File: src/rtl/fetch_if.sv
// Fetch controller bus: PC control, instruction memory port
// and IF/ID output buffer signals.
interface fetch_if;
  logic [31:0] pc;
  logic [31:0] next_pc;
  logic        pc_en;
  logic        stall_i;
  logic        redirect_valid;
  logic [31:0] redirect_pc;
  logic        trap_valid;
  logic [31:0] trap_pc;
  logic        imem_req;
  logic [31:0] imem_addr;
  logic        imem_gnt;
  logic        imem_rvalid;
  logic [31:0] imem_rdata;
  logic        if_valid;
  logic [31:0] if_pc;
  logic [31:0] if_instr;
  logic        if_ready;

  modport master (
    input  pc, stall_i,
    input  redirect_valid, redirect_pc,
    input  trap_valid, trap_pc,
    input  imem_gnt, imem_rvalid, imem_rdata,
    input  if_ready,
    output next_pc, pc_en,
    output imem_req, imem_addr,
    output if_valid, if_pc, if_instr
  );

  modport slave (
    output pc, stall_i,
    output redirect_valid, redirect_pc,
    output trap_valid, trap_pc,
    output imem_gnt, imem_rvalid, imem_rdata,
    output if_ready,
    input  next_pc, pc_en,
    input  imem_req, imem_addr,
    input  if_valid, if_pc, if_instr
  );
endinterface

File: src/rtl/fetch_ctrl.sv
// Fetch-stage controller: PC advance, single-outstanding imem
// fetch, redirect handling and one-entry IF/ID buffer.
module fetch_ctrl #(
  parameter logic [31:0] NOP_INSTR = 32'h00000013
) (
  input logic      clk,
  input logic      rst,
  fetch_if.master  bus
);

  typedef enum logic [1:0] {IDLE, REQ, WAIT} state_t;

  state_t      state;
  logic        drop;
  logic [31:0] req_pc;
  logic        redir;
  logic        buf_ok;
  logic        fire;
  logic        load;
  logic [31:0] tgt_raw;
  logic [31:0] tgt;

  assign redir   = bus.trap_valid | bus.redirect_valid;
  assign tgt_raw = bus.trap_valid ? bus.trap_pc
                                  : bus.redirect_pc;
  assign tgt     = tgt_raw & ~32'd3;
  assign buf_ok  = !bus.if_valid | bus.if_ready;

  assign bus.imem_req  = (state == REQ) & !bus.stall_i
                       & buf_ok & !redir;
  assign bus.imem_addr = bus.pc;

  assign fire = bus.imem_req & bus.imem_gnt;
  assign load = (state == WAIT) & bus.imem_rvalid
              & !drop & !redir;

  always_comb begin
    bus.pc_en   = redir | fire;
    bus.next_pc = redir ? tgt : bus.pc + 32'd4;
  end

  always_ff @(posedge clk or posedge rst) begin
    if (rst) begin
      state        <= IDLE;
      drop         <= 1'b0;
      req_pc       <= 32'd0;
      bus.if_valid <= 1'b0;
      bus.if_pc    <= 32'd0;
      bus.if_instr <= NOP_INSTR;
    end else begin
      unique case (state)
        IDLE: state <= REQ;
        REQ: begin
          if (fire) begin
            req_pc <= bus.pc;
            state  <= WAIT;
          end
        end
        WAIT: begin
          if (bus.imem_rvalid) begin
            drop  <= 1'b0;
            state <= REQ;
          end else if (redir) begin
            drop  <= 1'b1;
          end
        end
        default: state <= IDLE;
      endcase

      // flush beats reload, reload beats consume
      if (redir) begin
        bus.if_valid <= 1'b0;
        bus.if_instr <= NOP_INSTR;
      end else if (load) begin
        bus.if_valid <= 1'b1;
        bus.if_pc    <= req_pc;
        bus.if_instr <= bus.imem_rdata;
      end else if (bus.if_valid & bus.if_ready) begin
        bus.if_valid <= 1'b0;
        bus.if_instr <= NOP_INSTR;
      end
    end
  end

endmodule

File: src/flat_wrapper.sv
// flat-port wrapper written by rule: the top's interface ports become plain ports
module fetch_ctrl_flat 
#(
  parameter logic [31:0] NOP_INSTR = 32'h00000013
)
  (clk, rst, bus_pc, bus_stall_i, bus_redirect_valid, bus_redirect_pc, bus_trap_valid, bus_trap_pc, bus_imem_gnt, bus_imem_rvalid, bus_imem_rdata, bus_if_ready, bus_next_pc, bus_pc_en, bus_imem_req, bus_imem_addr, bus_if_valid, bus_if_pc, bus_if_instr);
  fetch_if bus_i ();
  input logic clk;
  input logic rst;
  input wire logic [$bits(bus_i.pc)-1:0] bus_pc;
  input wire logic [$bits(bus_i.stall_i)-1:0] bus_stall_i;
  input wire logic [$bits(bus_i.redirect_valid)-1:0] bus_redirect_valid;
  input wire logic [$bits(bus_i.redirect_pc)-1:0] bus_redirect_pc;
  input wire logic [$bits(bus_i.trap_valid)-1:0] bus_trap_valid;
  input wire logic [$bits(bus_i.trap_pc)-1:0] bus_trap_pc;
  input wire logic [$bits(bus_i.imem_gnt)-1:0] bus_imem_gnt;
  input wire logic [$bits(bus_i.imem_rvalid)-1:0] bus_imem_rvalid;
  input wire logic [$bits(bus_i.imem_rdata)-1:0] bus_imem_rdata;
  input wire logic [$bits(bus_i.if_ready)-1:0] bus_if_ready;
  output wire logic [$bits(bus_i.next_pc)-1:0] bus_next_pc;
  output wire logic [$bits(bus_i.pc_en)-1:0] bus_pc_en;
  output wire logic [$bits(bus_i.imem_req)-1:0] bus_imem_req;
  output wire logic [$bits(bus_i.imem_addr)-1:0] bus_imem_addr;
  output wire logic [$bits(bus_i.if_valid)-1:0] bus_if_valid;
  output wire logic [$bits(bus_i.if_pc)-1:0] bus_if_pc;
  output wire logic [$bits(bus_i.if_instr)-1:0] bus_if_instr;
  assign bus_i.pc = bus_pc;
  assign bus_i.stall_i = bus_stall_i;
  assign bus_i.redirect_valid = bus_redirect_valid;
  assign bus_i.redirect_pc = bus_redirect_pc;
  assign bus_i.trap_valid = bus_trap_valid;
  assign bus_i.trap_pc = bus_trap_pc;
  assign bus_i.imem_gnt = bus_imem_gnt;
  assign bus_i.imem_rvalid = bus_imem_rvalid;
  assign bus_i.imem_rdata = bus_imem_rdata;
  assign bus_i.if_ready = bus_if_ready;
  assign bus_next_pc = bus_i.next_pc;
  assign bus_pc_en = bus_i.pc_en;
  assign bus_imem_req = bus_i.imem_req;
  assign bus_imem_addr = bus_i.imem_addr;
  assign bus_if_valid = bus_i.if_valid;
  assign bus_if_pc = bus_i.if_pc;
  assign bus_if_instr = bus_i.if_instr;
  fetch_ctrl #(.NOP_INSTR(NOP_INSTR)) u_core (.clk(clk), .rst(rst), .bus(bus_i));
endmodule
File: config.mk
export PLATFORM = asap7
export DESIGN_NAME = fetch_ctrl_flat
export DESIGN_NICKNAME = d
export VERILOG_FILES = /design/src/rtl/fetch_if.sv /design/src/rtl/fetch_ctrl.sv /design/src/flat_wrapper.sv
export SDC_FILE = /design/constraint.sdc
export NUM_CORES = 1
export LEC_CHECK = 0
export BUFFER_PORTS_ARGS = -buffer_cell BUFx4_ASAP7_75t_R
export CELL_PAD_IN_SITES_DETAIL_PLACEMENT = 1
export CELL_PAD_IN_SITES_GLOBAL_PLACEMENT = 2
export CORE_AREA = 2.5 2.5 19.2 19.4
export CORNER = TC
export CTS_CLUSTER_SIZE = 30
export DETAILED_ROUTE_END_ITERATION = 6
export DIE_AREA = 0 0 21.7 21.9
export GPL_TIMING_DRIVEN = 0
export PLACE_DENSITY = 0.9
export RECOVER_POWER = 25
export SLEW_MARGIN = 20
export SYNTH_ARGS = -nofsm -noshare
export SYNTH_HDL_FRONTEND = slang
export SYNTH_SLANG_ARGS = --single-unit
export TNS_END_PERCENT = 30
File: constraint.sdc
# times in ps, capacitances in fF
create_clock -name clk -period 510 [get_ports clk]
set_clock_uncertainty 5 [all_clocks]
set_input_delay 102 -clock clk [delete_from_list [all_inputs] [get_ports clk]]
set_output_delay 102 -clock clk [all_outputs]
set_load 5 [all_outputs]
Word-level counts from Yosys, hierarchy flattened
Index checks and enable logic that the tools add are counted.

Mux-type cells: 13. Bitwise operators: 12. Reductions and logical operators: 11. $add $sub $neg: 1. Eq/ne operators: 4.

Operators by type and width (number): 2-to-1 mux 32 bit (5); adder 32 x 3 -> 32 bit, second input constant (1); bitwise AND 1 bit (8); AND reduction 2 bit (4); one-hot mux 2 bit (3 select lines) (1); 2-to-1 mux 1 bit (5); zero test 1 bit (4); 2-to-1 mux 2 bit (2); bitwise OR 1 bit (3); nonzero test 3 bit (1); == test 2 x 1 -> 1 bit, second input constant (1); == test 2 bit, second input constant (1); zero test 2 bit (1); != test 2 x 1 -> 1 bit, second input constant (1); != test 2 bit, second input constant (1); nonzero test 2 bit (1); NOT 1 bit (1).

Word-level logic and storage cells: 47. Flip-flop bits (word level): 100. Output and inout port bits: 131. Input port bits: 136.

Longest topological paths before layout
Gate-level depths: netlist of the first run.

Word-level depth: 7. Gate-level depth with buffers: 9. Gate-level depth less buffers: 5.

Worst setup path before layout of the first run
No wires, ideal clock.

Path kind: input to output. Start: input port bus_pc[2]. End: output port bus_next_pc[19]. Path slack: 88.8 ps. Buffers on the path: 2. Stages: 7. Data arrival time: 314.2 ps. Path through: BUFx6f > AND5x2 > AND4x1 > BUFx6f > AND4x1 > XOR2x1 > AO222x2.

Word-level cells in the longest chain between the ends: 2.

RTL lines: start, declared (RTL line flat_wrapper.sv:10) `input wire logic [$bits(bus_i.pc)-1:0] bus_pc;`; adder 32 x 3 -> 32 bit (RTL line fetch_ctrl.sv:39) `bus.next_pc = redir ? tgt : bus.pc + 32'd4;`; 2-to-1 mux 32 bit (RTL line fetch_ctrl.sv:39); end, declared (RTL line flat_wrapper.sv:20) `output wire logic [$bits(bus_i.next_pc)-1:0] bus_next_pc;`.

No other way between the ends.

Worst setup path after layout of the first run
Start: input port bus_pc[4]. End: output port bus_next_pc[19].

The elaborated chain is that of the path after synthesis.

==> impl_metrics.yaml, run 1 <==
clocking:
  cts_setup_buffers: 0
  clockBufferDepth: 2
  cts_sinks: 100
  cts_repair_resize_count: 0
  cts_buffers: 9
  clock-root-buffer: "BUFx4"
  cts.htree.levels: 3
  cts_tree: "done"
  clk-insertion-delay-late_ps: 67
  clk_pin_slew_ps: 29
  hold_buffers: 0
status:
  status: "finished clean"
sta:
  slew_violations: 0
  fmax_mhz: 2100
  finalHoldViolCount: 0
  setup_viol: 0
  worst_slack_ps: 34.0
  fin_crit_sh: 0.933
  tns_ps: 0
  relSlewSlack: 0.351
  grt_setup_unrepaired: "false"
  period_needed_ps: 476
  worstMarginPinSlew_ps: 208
  whs_ps: 44.4
synthesis:
  synth_ff_type: "DFFASRHQNx1"
  synth_xor_area_frac: 0.0521
  synth_cell_types: 33
  synthArstFlopShare: 1.00
  ys_warn_count: 1
  synth-adder-area-share: 0
  yosys.cell_count.top_type: "DFFASRHQNx1"
  syn-mean-instance-area_um2: 0.138
  netlist_top_cells_area: "DFFASRHQNx1, OA21x2, NAND2x1, BUFx2, AND2x2"
  synth_top_area_frac: 0.449
  synthSimpleGateAreaFrac: 0.186
  synth.top_cells.by_count: "DFFASRHQNx1, INVx1, NAND2x1, OA21x2, BUFx2"
  yosysSeqAreaShare: 0.449
  synth_area_um2: 84.5
  synth_area_leader_cell: "DFFASRHQNx1"
  ys_seq_elements: 100
  synth_comb_area_leader: "compound AO/OA/AOI/OAI gates"
  synth_compound_area_frac: 0.204
  netlist_instances: 611
route:
  drt_first_pass_iters: 4
  drc: 0
  drtAntennaViolNets: 0
  first_iter_violations: 88
  avgViaCountPerCell: 6.29
  wire_per_inst_um: 2.66
  vias: 6985
  drt-total-wl_um: 2950
placed_design:
  pre_cts_slack_ps: 36.2
  placed_area_um2: 120
  gp_congestion: 0.529
  port_buffers: 260
  place_inst: 1094
  dp_hpwl_um: 2530
layout:
  final_util: 0.441
  final_area_um2: 121
  drive_gt1_frac: 0.512
  final_nets: 1119
  stdcell_count: 1110
  multi_input_area_um2: 37.4
  fillers: 1820
  seqCellArea_um2: 37.9
  syn_to_final_growth_pct: 43.0
  antenna_cells: 0
worst_setup_path:
  crit_fanout: 10
  end_kind: "output port"
  start_kind: "primary input"
  r2r-start: "u_core.state[1]$_DFFE_PP0P_"
  crit_type: "primary input to output port"
  crit_path_start: "bus_pc[4]"
  crit_arrival_ps: 369
  worstPathRequired_ps: 403
  worst-r2r-cell-count: 6
die:
  rows: 61
  io_pins: 267
  dieArea_um2: 475
  die_w_um: 21.7
  initial_core_util: 0.308
  die_h_um: 21.9
  core_area_um2: 274
grt:
  grt_pass1_vias: 6789
  grt_util_all_layers: 0.0736
  grt_pass1_wl_um: 4280
  grt-ovfl-total: 0
  grt_max_degree: 44
worst_hold_path:
  hold_depth: 2
  hold_path_class: "primary input to flip-flop"
  hp-start: "bus_imem_rvalid"
power:
  report.power.total_mw: 0.495
  p_leak_nw: 103
  max-vdd-ir-drop_uv: 1810
  power_density_nw_per_um2: 4100
run:
  drv_cap: 0
-- path summary, 6_finish.rpt --
kind | to | slack [ps]
setup / recovery | bus_next_pc[19] | 34
hold / removal | u_core.drop$_DFFE_PP0P_ | 44
setup reg to reg | u_core.bus.if_pc[6]$_DFFE_PP0P_ | 234
hold reg to reg | u_core.drop$_DFFE_PP0P_ | 53
max in group asynchronous | u_core.bus.if_instr[0]$_DFFE_PP1P_ | 231
min in group asynchronous | u_core.bus.if_pc[0]$_DFFE_PP0P_ | 75
-- layer usage --
metal	vias up	share of wire	track usage	wire length [µm]
M4	196	0.12	0.0441	349
M2	3723	0.33	0.135	966
M6	0	0	0	0
M1	2633	-	-	-
M7	-	0	0	0
M5	0	0.11	0.0461	310
M3	433	0.45	0.139	1330
-- cell type report --
type,count,share of cell area
Buffer,69,0.0457
Tap cell,122,0.0294
Tie cell,100,0.0362
Sequential cell,100,0.314
Timing Repair Buffer,262,0.221
Clock buffer,12,0.0116
Inverter,82,0.0297
Clock inverter,4,0.00302
Multi-Input combinational cell,359,0.310
-- registers in the layout, summed over array words and instances, names as in the netlist --
signal	count
u_core.bus.if_instr	32
u_core.bus.if_pc	32
u_core.req_pc	32
u_core.state	2
u_core.bus.if_valid	1
u_core.drop	1
-- power breakdown --
group | switching, mW | internal (mW)
logic | 0.0756 | 0.0886
clock network | 0.0806 | 0.0544
registers | 0.0154 | 0.181
total | 0.172 | 0.324
-- kinds of logic after synthesis --
logic type	after synthesis
simple gates	169
compound gates	163
buf+inv	151
flops	100
xor+xnor	27
other cells	1
-- critical path: stages --
cell and delay (ps):
BUFx4 26, AND5x2 48, AND4x1 36, BUFx6f 23, AND4x1 38, XOR2x1 16
AO222x2 43, BUFx4 32
-- cell usage in the layout, fill, tap and decap left out, drive strengths merged --
cell type / n
OR3: 3
AO32: 31
XOR2: 17
AOI22: 4
AO21: 37
OA21: 71
BUF: 343
DFFASRHQN: 100
OR2: 2
AND5: 7
AND4: 16
INV: 86
AOI21: 8
OAI21: 1
AOI211: 1
XNOR2: 10
AO222: 1
NAND2: 79
NOR2: 3
TIEHI: 100
AND3: 13
OA211: 7
OA222: 2
AND2: 46
No activity file was read; power rests on OpenSTA's default activity.
==> run 2: changes to the inputs <==
Settings changed: CELL_PAD_IN_SITES_DETAIL_PLACEMENT 1 to unset, CELL_PAD_IN_SITES_GLOBAL_PLACEMENT 2 to unset, CORE_AREA 2.5 2.5 19.2 19.4 to 2.5 2.5 16.4 16.6, DIE_AREA 0 0 21.7 21.9 to 0 0 18.9 19.1, PLACE_DENSITY 0.9 to 0.83, TNS_END_PERCENT 30 to 1.
==> run 2 against run 1 <==
Against the previous run: sequential power about the same; register-to-register slack improved by 3 ps; wire length is 9.2% lower; flip-flop and latch count is the same; cell count is 1.8% lower; first-iteration DRC count up 130%; critical endpoint unchanged; maximum frequency grew 0.71%; largest power group unchanged; core utilization grew 19 points; combinational power about the same; cell area is 0.51% lower; worst hold slack improved by 1.2 ps; clock-buffer cell count unchanged.
==> impl_metrics.yaml, run 2 (synthesis gave the netlist of run 1 again) <==
worst_setup_path:
  start_kind: "primary input"
  crit_fanout: 10
  crit_chain: "BUFx4, AND5x2, AND4x1, BUFx6f, AND4x1, XOR2x1, AO222x2, BUFx4"
  worstPathRequired_ps: 403
  end_kind: "output port"
  path_delay_family: "simple AND/OR/NAND/NOR gates"
  worst-path-buf-inv: 3
  cpPeakStageDelay_ps: 49
  crit_arrival_ps: 366
  crit_type: "primary input to output port"
  slowest_stage: "AND5x2"
worst_hold_path:
  hold_path_class: "primary input to flip-flop"
power:
  power_density_nw_per_um2: 4080
  report.power.total_mw: 0.491
  max-vdd-ir-drop_uv: 1680
  p_leak_nw: 103
sta:
  setup_viol: 0
  worstMarginPinSlew_ps: 209
  worst_slack_ps: 37.3
  fin_crit_sh: 0.927
  relSlewSlack: 0.346
  period_needed_ps: 473
  fmax_mhz: 2120
  slew_violations: 0
  finalHoldViolCount: 0
  grt_setup_unrepaired: "false"
route:
  drt_first_pass_iters: 4
  m2_length_um: 818
  avgViaCountPerCell: 6.50
  wl_m3_um: 1170
  drtAntennaViolNets: 0
  first_iter_violations: 204
  wire_per_inst_um: 2.46
  vias: 7082
  drt-total-wl_um: 2680
  m4WireLength_um: 386
  drc: 0
grt:
  grt_util_all_layers: 0.0878
  grt-ovfl-total: 0
  grt_max_degree: 44
  grt_pass1_vias: 6617
  grt_pass1_wl_um: 3930
clocking:
  clk_pin_slew_ps: 28
  clk-insertion-delay-late_ps: 66
  cts_setup_buffers: 0
  hold_buffers: 0
  clockBufferDepth: 2
  cts_buffers: 9
  clock-root-buffer: "BUFx4"
  cts_tree: "done"
  cts.htree.levels: 3
  cts_sinks: 100
  cts_repair_resize_count: 0
layout:
  syn_to_final_growth_pct: 42.3
  final_nets: 1119
  antenna_cells: 0
  final_util: 0.631
  reg_top3: "u_core.bus.if_instr x32, u_core.bus.if_pc x32, u_core.req_pc x32"
  drive_gt1_frac: 0.512
  final_common_cell: "BUFx4"
  layout_common_cells: "BUFx4, DFFASRHQNx1, TIEHIx1"
die:
  die_w_um: 18.9
  dieArea_um2: 361
  io_pins: 267
  die_h_um: 19.1
  core_area_um2: 190
  rows: 51
  initial_core_util: 0.444
placed_design:
  pre_cts_slack_ps: 39.8
  port_buffers: 260
  dp_hpwl_um: 2290
  gp_congestion: 0.567
run:
  drv_cap: 0
status:
  status: "finished clean"
==> run 2: cell types whose count changed in the layout (fill, tap and decap cells not counted) <==
cell    before  now
BUFx10       2    0
INVx3        1    0
INVx5        0    1
BUFx8        0    2
==> run 2: cell type report <==
type,count,area (µm²)
Buffer,69,5.53
Inverter,82,3.59
Multi-Input combinational cell,359,37.4
Sequential cell,100,37.9
Tap cell,102,2.97
Clock buffer,12,1.34
Fill cell,996,70.2
Tie cell,100,4.37
Timing Repair Buffer,262,26.7
Clock inverter,4,0.394
==> run 2: path summary, 6_finish.rpt <==
kind | start | endpoint | slack [ps] | cells after the start
min reg2reg | u_core.drop$_DFFE_PP0P_ | u_core.drop$_DFFE_PP0P_ | 53 | 1
max | bus_pc[5] | bus_next_pc[19] | 37 | 8
max in group asynchronous | rst | u_core.req_pc[16]$_DFFE_PP0P_ | 147 | 4
min | bus_imem_rvalid | u_core.drop$_DFFE_PP0P_ | 46 | 2
max reg2reg | u_core.state[0]$_DFFE_PP0P_ | u_core.req_pc[6]$_DFFE_PP0P_ | 237 | 8
min in group asynchronous | rst | u_core.bus.if_pc[1]$_DFFE_PP0P_ | 83 | 2
==> run 2: metrics by stage <==
step           setup TNS [ps]  std cells  area (µm²)  hold slack [ps]
6_report                    0       1090         120             45.6
3_3_place_gp             -265       1072         118             53.4
4_1_cts                     0       1090         121             41.5
3_5_place_dp                0       1074         119             53.6
2_1_floorplan               0        710        88.8             51.5
5_1_grt                     0       1090         120             41.5
==> run 2: power by group <==
group | switching (mW) | internal (mW)
logic | 0.0750 | 0.0886
clock network | 0.0795 | 0.0515
registers | 0.0156 | 0.181
total | 0.170 | 0.321
==> run 2: per-layer routing <==
metal,share of wire,track usage
M4,0.14,0.0556
M5,0.11,0.0561
M2,0.31,0.161
M3,0.44,0.163
M7,0,0
M6,0,0
==> run 3: changes to the inputs <==
Settings changed: CTS_BUF_LIST set to BUFx8_ASAP7_75t_R, GPL_TIMING_DRIVEN 0 to unset.
==> run 3 against run 2 <==
Against the previous run: setup slack worse by 7.2 ps; the run now ends with max-slew violations unresolved; wire length is 6.1% lower; first-iteration DRC count is 21% lower; non-clock buffer count is 59 lower; highest routed layer unchanged; largest power group unchanged; flip-flop and latch count stayed put; sequential share of layout area is 1.0 points higher; clock power is 13% higher; cell area is 3.2% lower.
==> impl_metrics.yaml, run 3 (synthesis gave the netlist of run 1 again) <==
status:
  status: "finished with violations"
  violations: "max-slew violations"
layout:
  reg_top3: "u_core.bus.if_instr x32, u_core.bus.if_pc x32, u_core.req_pc x32"
  layout_common_cells: "BUFx4, DFFASRHQNx1, TIEHIx1"
  final_area_um2: 116
  antenna_cells: 0
  final_nets: 1060
  fillers: 1041
  drive_gt1_frac: 0.479
  stdcell_count: 1031
  syn_to_final_growth_pct: 37.7
  final_common_cell: "BUFx4"
worst_setup_path:
  end_kind: "output port"
  path_delay_family: "simple AND/OR/NAND/NOR gates"
  worst-path-buf-inv: 2
  crit_chain: "BUFx4, AND5x2, AND4x1, AND4x1, XOR2x1, AO222x2, BUFx4"
  crit_arrival_ps: 373
  crit_type: "primary input to output port"
  crit_fanout: 8
  slowest_stage: "AND4x1"
  worstPathRequired_ps: 403
  cpPeakStageDelay_ps: 62
  start_kind: "primary input"
clocking:
  cts_repair_resize_count: 0
  clk-insertion-delay-late_ps: 56
  hold_buffers: 0
  cts_setup_buffers: 0
  cts_tree: "done"
  clock-root-buffer: "BUFx8"
  cts_sinks: 100
  clockBufferDepth: 2
  cts.htree.levels: 3
  cts_buffers: 9
  clk_pin_slew_ps: 19
power:
  report.power.total_mw: 0.503
  power_density_nw_per_um2: 4320
  p_leak_nw: 97.8
  max-vdd-ir-drop_uv: 1770
sta:
  finalHoldViolCount: 0
  period_needed_ps: 480
  grt_setup_unrepaired: "false"
  fmax_mhz: 2080
  worstMarginPinSlew_ps: 339
  tns_ps: 0
  slew_violations: 38
  relSlewSlack: -0.0604
  setup_viol: 0
  fin_crit_sh: 0.941
worst_hold_path:
  hold_path_class: "flip-flop to flip-flop"
route:
  drt-total-wl_um: 2520
  vias: 6728
  first_iter_violations: 161
  avgViaCountPerCell: 6.53
  wire_per_inst_um: 2.44
  m4WireLength_um: 348
  drt_first_pass_iters: 4
  wl_m3_um: 1090
  m2_length_um: 779
  drtAntennaViolNets: 0
  drc: 0
die:
  dieArea_um2: 361
  die_w_um: 18.9
  rows: 51
  initial_core_util: 0.444
  die_h_um: 19.1
  io_pins: 267
  core_area_um2: 190
grt:
  grt_util_all_layers: 0.0824
  grt_max_degree: 68
  grt-ovfl-total: 0
  grt_pass1_vias: 6282
  grt_pass1_wl_um: 3720
placed_design:
  placed_area_um2: 114
  port_buffers: 262
  place_inst: 1015
  dp_hpwl_um: 2080
  gp_congestion: 0.559
run:
  drv_cap: 0
[run 3: changes by cell type in the layout (fill, tap and decap cells not counted)]
cell          before  now
CKINVDCx6p67       0    1
INVx5              1    0
BUFx6f             5    3
BUFx8              2    9
BUFx2             60    1
BUFx4f             1    0
BUFx4            269  262
INVx3              0    3
INVx6              1    0
INVx4              2    1
INVx1             82   84
[run 3: layout make-up]
type | count | area [µm²] | area share
Timing Repair Buffer | 272 | 27.8 | 0.239
Multi-Input combinational cell | 359 | 37.4 | 0.322
Tie cell | 100 | 4.37 | 0.0376
Inverter | 82 | 3.59 | 0.0308
Sequential cell | 100 | 37.9 | 0.326
Clock buffer | 9 | 1.57 | 0.0135
Clock inverter | 7 | 0.744 | 0.00639
Tap cell | 102 | 2.97 | 0.0256
[run 3: stage by stage]
| stage | worst slack, ps | util | hold WS [ps] |
|---|---|---|---|
| final | 30.2 | 0.611 | 52.9 |
| after global routing | 23.4 | 0.611 | 55.9 |
| after CTS | 31.3 | 0.612 | 53.3 |
| after detailed placement | 31.4 | 0.600 | 53.2 |
| after global placement | 32.2 | 0.600 | 53.2 |
| after floorplan | 18.2 | - | 51.5 |
[run 3: per-layer routing]
layer,share of wire,vias to the layer above,GRT usage
M1,-,2515,-
M2,0.31,3528,0.150
M3,0.43,483,0.149
M4,0.14,202,0.0549
M5,0.12,0,0.0565
M6,0,0,0
M7,0,-,0
[run 3: final timing paths]
path | start | to | slack, ps | cells past startpoint
setup / recovery | bus_pc[5] | bus_next_pc[19] | 30 | 7
hold / removal | u_core.drop$_DFFE_PP0P_ | u_core.drop$_DFFE_PP0P_ | 53 | 1
setup reg to reg | u_core.state[1]$_DFFE_PP0P_ | u_core.bus.if_pc[9]$_DFFE_PP0P_ | 120 | 5
hold reg to reg | u_core.drop$_DFFE_PP0P_ | u_core.drop$_DFFE_PP0P_ | 53 | 1
max in group asynchronous | rst | u_core.bus.if_pc[7]$_DFFE_PP0P_ | 142 | 3
min in group asynchronous | rst | u_core.bus.if_instr[23]$_DFFE_PP0P_ | 129 | 2
[run 3: where the power goes]
| group | internal (mW) | total, mW | switching (mW) |
|---|---|---|---|
| clock network | 0.0661 | 0.148 | 0.0819 |
| registers | 0.182 | 0.197 | 0.0154 |
| logic | 0.0841 | 0.157 | 0.0733 |
[run 3: worst register-to-register path, stage delays in order (launching register included)]
cell and delay (ps):
DFFASRHQNx1 69, INVx1 18, AND2x2 63, AND2x4 36, BUFx3 72, OA21x2 109
